File: src/rtl/fifo1.sv
// fifo1: single-clock first-in first-out buffer of 2**ASIZE words x DSIZE bits.
// Write-increment / read-increment handshake, first-word fall-through read
// data, registered full/empty flags and occupancy count.
//
// Ports:
//   clk    - clock; all state updates on the rising edge
//   rst    - synchronous active-high reset
//   wdata  - write data, captured when a write is accepted
//   winc   - write request (accepted when not full)
//   wfull  - FIFO full (registered)
//   rinc   - read request (accepted when not empty)
//   rdata  - word at the head of the FIFO (combinational, valid when !rempty)
//   rempty - FIFO empty (registered)
//   count  - number of stored words, 0..2**ASIZE (registered)
module fifo1 #(
    parameter int unsigned DSIZE = 8,
    parameter int unsigned ASIZE = 4
) (
    input  logic             clk,
    input  logic             rst,
    input  logic [DSIZE-1:0] wdata,
    input  logic             winc,
    output logic             wfull,
    input  logic             rinc,
    output logic [DSIZE-1:0] rdata,
    output logic             rempty,
    output logic [ASIZE:0]   count
);

    localparam int unsigned DEPTH = 1 << ASIZE;
    localparam int unsigned PW    = ASIZE + 1;

    logic [DSIZE-1:0] mem_q [DEPTH];

    logic [PW-1:0] wptr_q, wptr_d;
    logic [PW-1:0] rptr_q, rptr_d;
    logic [PW-1:0] count_q, count_d;
    logic          wfull_q, wfull_d;
    logic          rempty_q, rempty_d;
    logic          we, re;

    // Accept logic, next-state pointers, and flags derived from next-state pointers
    always_comb begin
        we       = winc & ~wfull_q;
        re       = rinc & ~rempty_q;
        wptr_d   = wptr_q + PW'(we);
        rptr_d   = rptr_q + PW'(re);
        // Equal pointers mean empty; equal addresses with differing wrap bits mean full
        rempty_d = (wptr_d == rptr_d);
        wfull_d  = (wptr_d[ASIZE] != rptr_d[ASIZE]) &&
                   (wptr_d[ASIZE-1:0] == rptr_d[ASIZE-1:0]);
        count_d  = wptr_d - rptr_d;
    end

    // Pointer and flag registers
    always_ff @(posedge clk) begin
        if (rst) begin
            wptr_q   <= '0;
            rptr_q   <= '0;
            count_q  <= '0;
            wfull_q  <= 1'b0;
            rempty_q <= 1'b1;
        end else begin
            wptr_q   <= wptr_d;
            rptr_q   <= rptr_d;
            count_q  <= count_d;
            wfull_q  <= wfull_d;
            rempty_q <= rempty_d;
        end
    end

    // Storage array, not reset; writes are suppressed while in reset
    always_ff @(posedge clk) begin
        if (we && !rst) begin
            mem_q[wptr_q[ASIZE-1:0]] <= wdata;
        end
    end

    // First-word fall-through head data
    assign rdata  = mem_q[rptr_q[ASIZE-1:0]];
    assign wfull  = wfull_q;
    assign rempty = rempty_q;
    assign count  = count_q;

endmodule

File: config.mk
export PLATFORM = asap7
export DESIGN_NAME = fifo1
export DESIGN_NICKNAME = d
export VERILOG_FILES = /design/src/rtl/fifo1.sv
export SDC_FILE = /design/constraint.sdc
export NUM_CORES = 1
export LEC_CHECK = 0
export ABC_CLOCK_PERIOD_IN_PS = 945
export BUFFER_PORTS_ARGS = -buffer_cell BUFx4_ASAP7_75t_R
export CAP_MARGIN = 25
export CORE_MARGIN = 1
export CORE_UTILIZATION = 62
export CORNER = TC
export CTS_CLUSTER_DIAMETER = 30
export CTS_CLUSTER_SIZE = 25
export DETAILED_ROUTE_END_ITERATION = 8
export PLACE_DENSITY = 0.82
export SETUP_SLACK_MARGIN = 5.0
export SYNTH_ARGS = -nofsm -noshare
export SYNTH_HDL_FRONTEND = slang
export SYNTH_SLANG_ARGS = --single-unit
File: constraint.sdc
# times in ps, capacitances in fF
create_clock -name clk -period 945 [get_ports clk]
set_input_delay 94.5 -clock clk [delete_from_list [all_inputs] [get_ports clk]]
set_output_delay 94.5 -clock clk [all_outputs]
set_load 3 [all_outputs]
## After elaboration in Yosys (flattened, before gate mapping)

Memory sizes are Yosys's and may differ from the RTL's. A register that Yosys moved wholly into a read port is not among the register bits.
Cells that the tools add are included.

- Divide/modulo/power cells: 0
- Order comparisons: 0
- Add/subtract/negate cells: 3
- $mul: 0
- Eq/ne operators: 3
- Bitwise logic cells: 4
- Mux-type cells: 3
- Reduce and logical (&&, ||, !) cells: 3
- Shifts and indexed selects: 0

Operators by type and width:

| kind | count |
|---|---|
| adder 5 x 1 -> 5 bit | 2 |
| == test 5 bit | 1 |
| subtractor 5 bit | 1 |
| == test 4 bit | 1 |
| 2-to-1 mux 4 bit | 1 |
| AND 1 bit | 2 |
| logical AND 1 bit | 2 |
| 2-to-1 mux 1 bit | 2 |
| NOT 1 bit | 2 |
| zero test 1 bit | 1 |
| != test 1 bit | 1 |

- RAM bits: 128
- Input port bits: 12
- Memories: 1
- Bits in registers: 17
- Latch bits: 0
- ROM bits: 0
- Output and inout bits: 15
- Word-level logic and storage cells: 22

Memories:

| name | depth | bits a word | read ports | clocked after Yosys merged registers in | write ports | line | RTL |
|---|---|---|---|---|---|---|---|
| mem_q | 16 | 8 | 1 | 1 | 1 | 33 | `logic [DSIZE-1:0] mem_q [DEPTH];` |

## Depth between registers and ports, before layout

Gate-level depths: netlist (run 1).

- Word-level depth: 5
- Depth in mapped cells: 8
- Depth with buffers taken out: 8

## Worst setup path after synthesis (run 1)

Ideal clock, no wire load.

- Path kind: input port to flip-flop
- From: input winc
- To: register count_q[4], in the netlist count[4]
- Data arrival time: 346.2 ps
- Path buffers: 0
- Setup time: 20.9 ps
- Stages on the path: 8
- Path slack: 577.8 ps
- Required time: 924.1 ps
- Cells stage by stage: AND2x2 XNOR2x2 NAND2x1 FAx1 OA21x2 AO32x1 OR5x1 OAI21x1

- Word-level cells in the longest chain between the ends: 3

Ends and longest elaborated chain:

| what | line | RTL |
|---|---|---|
| from (decl) | 22 | `input logic winc,` |
| AND 1 bit | 44 | `we = winc & ~wfull_q;` |
| adder 5 x 1 -> 5 bit | 46 | `wptr_d = wptr_q + PW'(we);` |
| subtractor 5 bit | 52 | `count_d = wptr_d - rptr_d;` |
| to (signal assigned) | 66 | `count_q <= count_d;` |
| to (decl) | 37 | `logic [PW-1:0] count_q, count_d;` |

Every way passes these cells.
A chain may end at the register's enable or synchronous reset.

==> run_results.csv, run 1 <==
group,metric,value,unit
power_and_ir_drop,total_power,0.542,mW
place,dp.cells,823,
drt,wl_per_cell,2.17,um
grt,grt_overflow,0,
worst_setup_path,criticalPathCategory,"flip-flop to primary output",
floorplanning,core,157,um2
place,gp_congestion,0.601,
clocking,clk_pin_slew_worst_paths,16,ps
clocking,cts.sinks,145,
grt,grt_pass1_wl,2930,um
drt,firstDrtPassIters,4,
sta,fin_tns_setup,0,ps
sta,fmax,1.59,GHz
sta,relSlewSlack,0.232,
layout,final_cells,854,
drt,vias_per_cell,7.68,
layout,fin_nets,764,
clocking,tritoncts,"done",
drt,drc,0,
clocking,postCtsHoldBufs,0,
place,port_buffers,26,
sta,skew,5.06,ps
drt,wl_m3,890,um
clocking,cts_buffer_depth,2,
sta,fin_crit,630,ps
sta,hold_viol,0,
drt,via_count,6562,
worst_setup_path,crit_path_end_kind,"primary output",
grt,grt_max_degree,77,
grt,grt_use_total,0.107,
run,maxCapViolations,0,
logic_synthesis,ys_seq_elements,145,
place,place_ws,376,ps
drt,wirelength,1850,um
sta,setup_slack,315,ps
worst_setup_path,cp_data_arrival_time,536,ps
drt,wirelength_m2,717,um
floorplanning,die_area,216,um2
sta,setup_viol,0,
drt,wl_m4,198,um
logic_synthesis,synth.distinct_cells,36,
place,hpwl,1200,um
logic_synthesis,syn-num-nets,773,
run_status,status,"finished, final reports clean",
floorplanning,initial_core_util,0.636,
clocking,htree_levels,4,
hold_path,min-delay-path-class,"input pin to flip-flop",
floorplanning,dieHeight,14.7,um
logic_synthesis,synth_area_per_cell,0.132,um2
floorplanning,fp-row-count,46,
floorplanning,io_pins,27,
logic_synthesis,async_flop_share,0,
logic_synthesis,synth_area,99.9,um2
sta,whs,38.8,ps
power_and_ir_drop,ir_drop,1750,uV
worst_setup_path,cp.required,851,ps
power_and_ir_drop,power.density,5080,mW/mm2
grt,grt_pass1_vias,5852,
clocking,postCtsResizedCells,0,
layout,insertedDiodeCount,0,
worst_setup_path,start_kind,"flip-flop",
clocking,clk_latency,83,ps
sta,rsz0062_at_grt,"false",
clocking,cts_buffers,17,
logic_synthesis,syn-instance-count,759,
logic_synthesis,ys_warn_count,1,
logic_synthesis,synth_ff_type,"DFFHQNx1",
layout,drive_above_1_share,0.337,
logic_synthesis,ys_seq_area_frac,0.423,
clocking,postCtsSetupRepairBufs,0,
drt,drtIter0Drc,153,
drt,drtAntennaViolNets,0,
sta,worst_pin_slew,246,ps
worst_setup_path,crit_path_max_fanout,76,
clocking,cts-root-buf,"BUFx4",
sta,final.period_utilization,0.667,
sta,slew_violations,0,
floorplanning,die_w,14.7,um
power_and_ir_drop,p_leak,105,nW
layout,area_delta_synth_final,6.89,%
-- cell type report --
cell class,instances,area [um2]
well taps,92,2.68
multi-input cells,526,51.8
clock buffers,26,5.37
repair buffers,27,2.74
inverters,33,1.52
clock inverters,5,0.365
flip-flops and latches,145,42.3
fillers,787,50.2
-- cells in the mapped netlist, types with 2 or more instances --
cell | number | share of area
BUFx2 | 47 | 0.034
BUFx6f | 3 | 0.0044
OA211x2 | 17 | 0.020
INVx1 | 31 | 0.014
AO32x1 | 2 | 0.0023
BUFx3 | 5 | 0.0044
NOR2x1 | 70 | 0.061
XNOR2x2 | 8 | 0.013
DFFHQNx1 | 145 | 0.42
AO31x2 | 4 | 0.0093
XOR2x2 | 4 | 0.0064
NAND2x1 | 76 | 0.067
AO21x1 | 130 | 0.11
AO221x2 | 9 | 0.014
OR5x1 | 3 | 0.0035
AND2x2 | 75 | 0.066
OA21x2 | 74 | 0.076
AO221x1 | 8 | 0.012
AND3x1 | 22 | 0.019
OAI22x1 | 8 | 0.012
FAx1 | 2 | 0.0041
XNOR2x1 | 2 | 0.0035
-- cells in the final DEF, fill, tap and decap left out, drive strengths merged, types with 8 or more instances in the layout --
master  instances
AND2           75
AND3           22
AO21          130
AO221          17
BUF            53
DFFHQN        145
INV            38
NAND2          76
NOR2           70
OA21           74
OA211          17
OAI22           8
XNOR2          10
-- where the power goes --
part	internal (mW)	switching, mW	total (mW)
sequential	0.218	0.0142	0.232
clock	0.119	0.0708	0.190
combinational	0.0664	0.0533	0.120
total	0.404	0.138	0.542
-- path summary, 6_finish.rpt --
check | startpoint | to | slack [ps] | cells after the start
max reg2reg | rptr_q[0] | count[4] | 355 | 9
min reg2reg | mem_q[10][6] | mem_q[10][6] | 65 | 2
max | rptr_q[0] | rdata[2] | 315 | 6
min | rst | count[2] | 39 | 2
-- cells by family (layout without fill, tap and decap cells) --
kind of cell,after synthesis,count (layout),share of synthesized area
flops,145,145,0.423
buf+inv,88,91,0.0581
xor+xnor,14,14,0.0228
simple gates,253,253,0.224
compound gates,257,257,0.268
fa+ha+maj,2,2,0.00409
-- routing by layer --
metal / GRT usage / part of all wire
M7: 0 / 0
M6: 0 / 0
M5: 0.0231 / 0.024
M4: 0.0318 / 0.11
M3: 0.209 / 0.48
M2: 0.261 / 0.39
-- flip-flops by register name (all words and copies together), names as in the netlist --
signal and flops:
wfull 1, count 5, rptr_q 5, wptr_q 5, rempty 1, mem_q 128
-- through the flow --
stage,util,cell area (um2)
2_1_floorplan,-,99.9
4_1_cts,0.680,107
6_report,0.680,107
5_1_grt,0.680,107
3_3_place_gp,0.644,101
3_5_place_dp,0.644,101
-- critical path, cell delays in order (launching register included) --
cell      delay (ps)
DFFHQNx2          54
BUFx3             79
INVx2            135
AO21x1            57
OA211x2           36
OAI22x1           16
BUFx4             31
(Power assumes the default switching activity.)
==> run 2, diff against run 1 <==
--- a/config.mk
+++ b/config.mk
@@ -5,7 +5,8 @@
 export SDC_FILE = /design/constraint.sdc
 export NUM_CORES = 1
 export LEC_CHECK = 0
-export ABC_CLOCK_PERIOD_IN_PS = 945
+export ABC_AREA = 1
+export ABC_CLOCK_PERIOD_IN_PS = 640
 export BUFFER_PORTS_ARGS = -buffer_cell BUFx4_ASAP7_75t_R
 export CAP_MARGIN = 25
 export CORE_MARGIN = 1
==> constraint.sdc (replaced) <==
# times in ps, capacitances in fF
create_clock -name clk -period 640 [get_ports clk]
set_input_delay 64 -clock clk [delete_from_list [all_inputs] [get_ports clk]]
set_output_delay 64 -clock clk [all_outputs]
set_load 3 [all_outputs]
==> run_results.csv, run 2 <==
group,metric,value,unit
run_status,status,"finished, final reports clean",
drt,drtAntennaViolNets,0,
power_and_ir_drop,power.density,6830,mW/mm2
grt,grt_max_degree,77,
drt,wirelength_m2,674,um
logic_synthesis,synth.distinct_cells,30,
clocking,clk_latency,83,ps
run,maxCapViolations,0,
clocking,cts.sinks,145,
drt,firstDrtPassIters,4,
place,hpwl,1220,um
worst_setup_path,start_kind,"flip-flop",
logic_synthesis,ys_warn_count,1,
clocking,cts_buffer_depth,2,
drt,vias_per_cell,7.42,
layout,largest_register_ffs,128,
sta,setup_viol,0,
worst_setup_path,cp_data_arrival_time,460,ps
clocking,cts_buffers,17,
place,gp_congestion,0.601,
drt,wl_m3,954,um
power_and_ir_drop,p_leak,108,nW
grt,grt_pass1_vias,5918,
place,port_buffers,26,
drt,wirelength,1830,um
drt,wl_per_cell,2.07,um
grt,grt_overflow,0,
logic_synthesis,syn-instance-count,775,
place,place_ws,211,ps
grt,grt_use_total,0.106,
logic_synthesis,synth_ff_type,"DFFHQNx1",
sta,hold_viol,0,
floorplanning,core,158,um2
logic_synthesis,synth.most_common_cell,"DFFHQNx1",
clocking,htree_levels,4,
sta,worst_pin_slew,188,ps
power_and_ir_drop,ir_drop,2340,uV
clocking,tritoncts,"done",
sta,whs,10.7,ps
worst_setup_path,crit_path_max_fanout,16,
grt,grt_pass1_wl,2890,um
worst_setup_path,path_common_cell,"OA21x2",
worst_setup_path,slowest_stage,"DFFHQNx1",
layout,drive_above_1_share,0.301,
sta,setup_slack,116,ps
drt,drc,0,
logic_synthesis,ys_seq_elements,145,
floorplanning,dieHeight,14.8,um
worst_setup_path,cp.required,576,ps
floorplanning,initial_core_util,0.640,
floorplanning,fp-row-count,46,
sta,skew,4.90,ps
logic_synthesis,syn-num-nets,789,
floorplanning,die_w,14.8,um
layout,fin_util,0.686,
sta,relSlewSlack,0.413,
sta,fin_tns_setup,0,ps
layout,final_common_cell,"DFFHQNx1",
drt,wl_m4,164,um
logic_synthesis,ys_seq_area_frac,0.419,
sta,fin_crit,524,ps
clocking,postCtsResizedCells,0,
layout,final_cell_mix,"DFFHQNx1 (144), NAND2x1 (135), OA21x2 (132)",
sta,final.period_utilization,0.818,
floorplanning,die_area,218,um2
drt,via_count,6528,
layout,insertedDiodeCount,0,
power_and_ir_drop,total_power,0.739,mW
clocking,clk_pin_slew_worst_paths,15,ps
clocking,cts-root-buf,"BUFx4",
layout,area_delta_synth_final,7.29,%
worst_setup_path,slowest_delay,96,ps
worst_setup_path,crit_chain,"INVx1 > NAND2x1 > AO21x1 > OA21x2 > OA21x2 > AO22x1 > BUFx4",
sta,fmax,1.91,GHz
sta,slew_violations,0,
floorplanning,io_pins,27,
logic_synthesis,synth_top_area_cell,"DFFHQNx1",
clocking,postCtsHoldBufs,0,
layout,fin_nets,789,
clocking,postCtsSetupRepairBufs,0,
logic_synthesis,synth_area,101,um2
logic_synthesis,synthTopCellsByCount,"DFFHQNx1 (145), NAND2x1 (135), OA21x2 (132)",
worst_setup_path,crit_path_end_kind,"primary output",
worst_setup_path,criticalPathCategory,"flip-flop to primary output",
logic_synthesis,synth.area.top_cells,"DFFHQNx1 (42%), OA21x2 (13%), NAND2x1 (12%)",
drt,drtIter0Drc,123,
logic_synthesis,synth_top_area_share,0.419,
hold_path,min-delay-path-class,"input pin to flip-flop",
logic_synthesis,async_flop_share,0,
logic_synthesis,synth_area_per_cell,0.130,um2
sta,rsz0062_at_grt,"false",
## run 2: cell count changes after synthesis, sizes merged, moves of 11 or more
cell   before  now
AND2       75    9
AOI21       0   24
OA211      17    5
NAND2      76  141
INV        33   50
OR3         1   20
AO21      130   87
NOR2       70   59
OA21       74  132
AO221      17    1
## run 2: per-layer routing
layer / vias to the layer above / share of wire / track usage
M7: - / 0 / 0
M6: 0 / 0 / 0
M5: 0 / 0.018 / 0.0247
M4: 36 / 0.090 / 0.0271
M3: 360 / 0.52 / 0.227
M2: 3587 / 0.37 / 0.233
M1: 2545 / - / -
## run 2: report_power, final
part | internal (mW) | switching [mW] | leakage (nW)
clock network | 0.160 | 0.0988 | 7.46
logic | 0.0742 | 0.0741 | 68.9
registers | 0.313 | 0.0189 | 31.5
total | 0.547 | 0.192 | 108
## run 2: cell families after synthesis
group,after synthesis,synth area share
buffers and inverters,98,0.0606
flip-flops,145,0.419
adder cells (fa/ha/maj),2,0.00405
XOR/XNOR,15,0.0242
AND/OR/NAND/NOR,254,0.233
AO/OA/AOI/OAI,261,0.258
## run 2: final timing paths
kind	from	endpoint	slack (ps)	cells past startpoint
hold / removal	rst	count[1]	11	2
setup reg to reg	rptr_q[3]	count[4]	288	8
hold reg to reg	mem_q[12][0]	mem_q[12][0]	65	2
setup / recovery	rptr_q[2]	rdata[4]	116	7
## run 2: final cells by class
| type | count | area [um2] |
|---|---|---|
| clock buffer | 31 | 5.18 |
| clock inverter | 1 | 0.0729 |
| fill | 774 | 49.4 |
| inverter | 50 | 2.25 |
| multi-input combinational | 532 | 52.4 |
| sequential | 145 | 42.3 |
| tap | 92 | 2.68 |
| timing repair buffer | 29 | 3.27 |
## run 2: through the flow
stage                     area, um2  cells
after floorplan                 101    775
after global placement          102    847
after detailed placement        102    847
after CTS                       108    879
after global routing            108    880
final                           108    880
## run 2: critical path: cells and delay by family (launching register included)
kind	cells	cell delay, ps
AO/OA/AOI/OAI	4	95
buffers and inverters	2	106
flip-flops	1	96
AND/OR/NAND/NOR	1	75
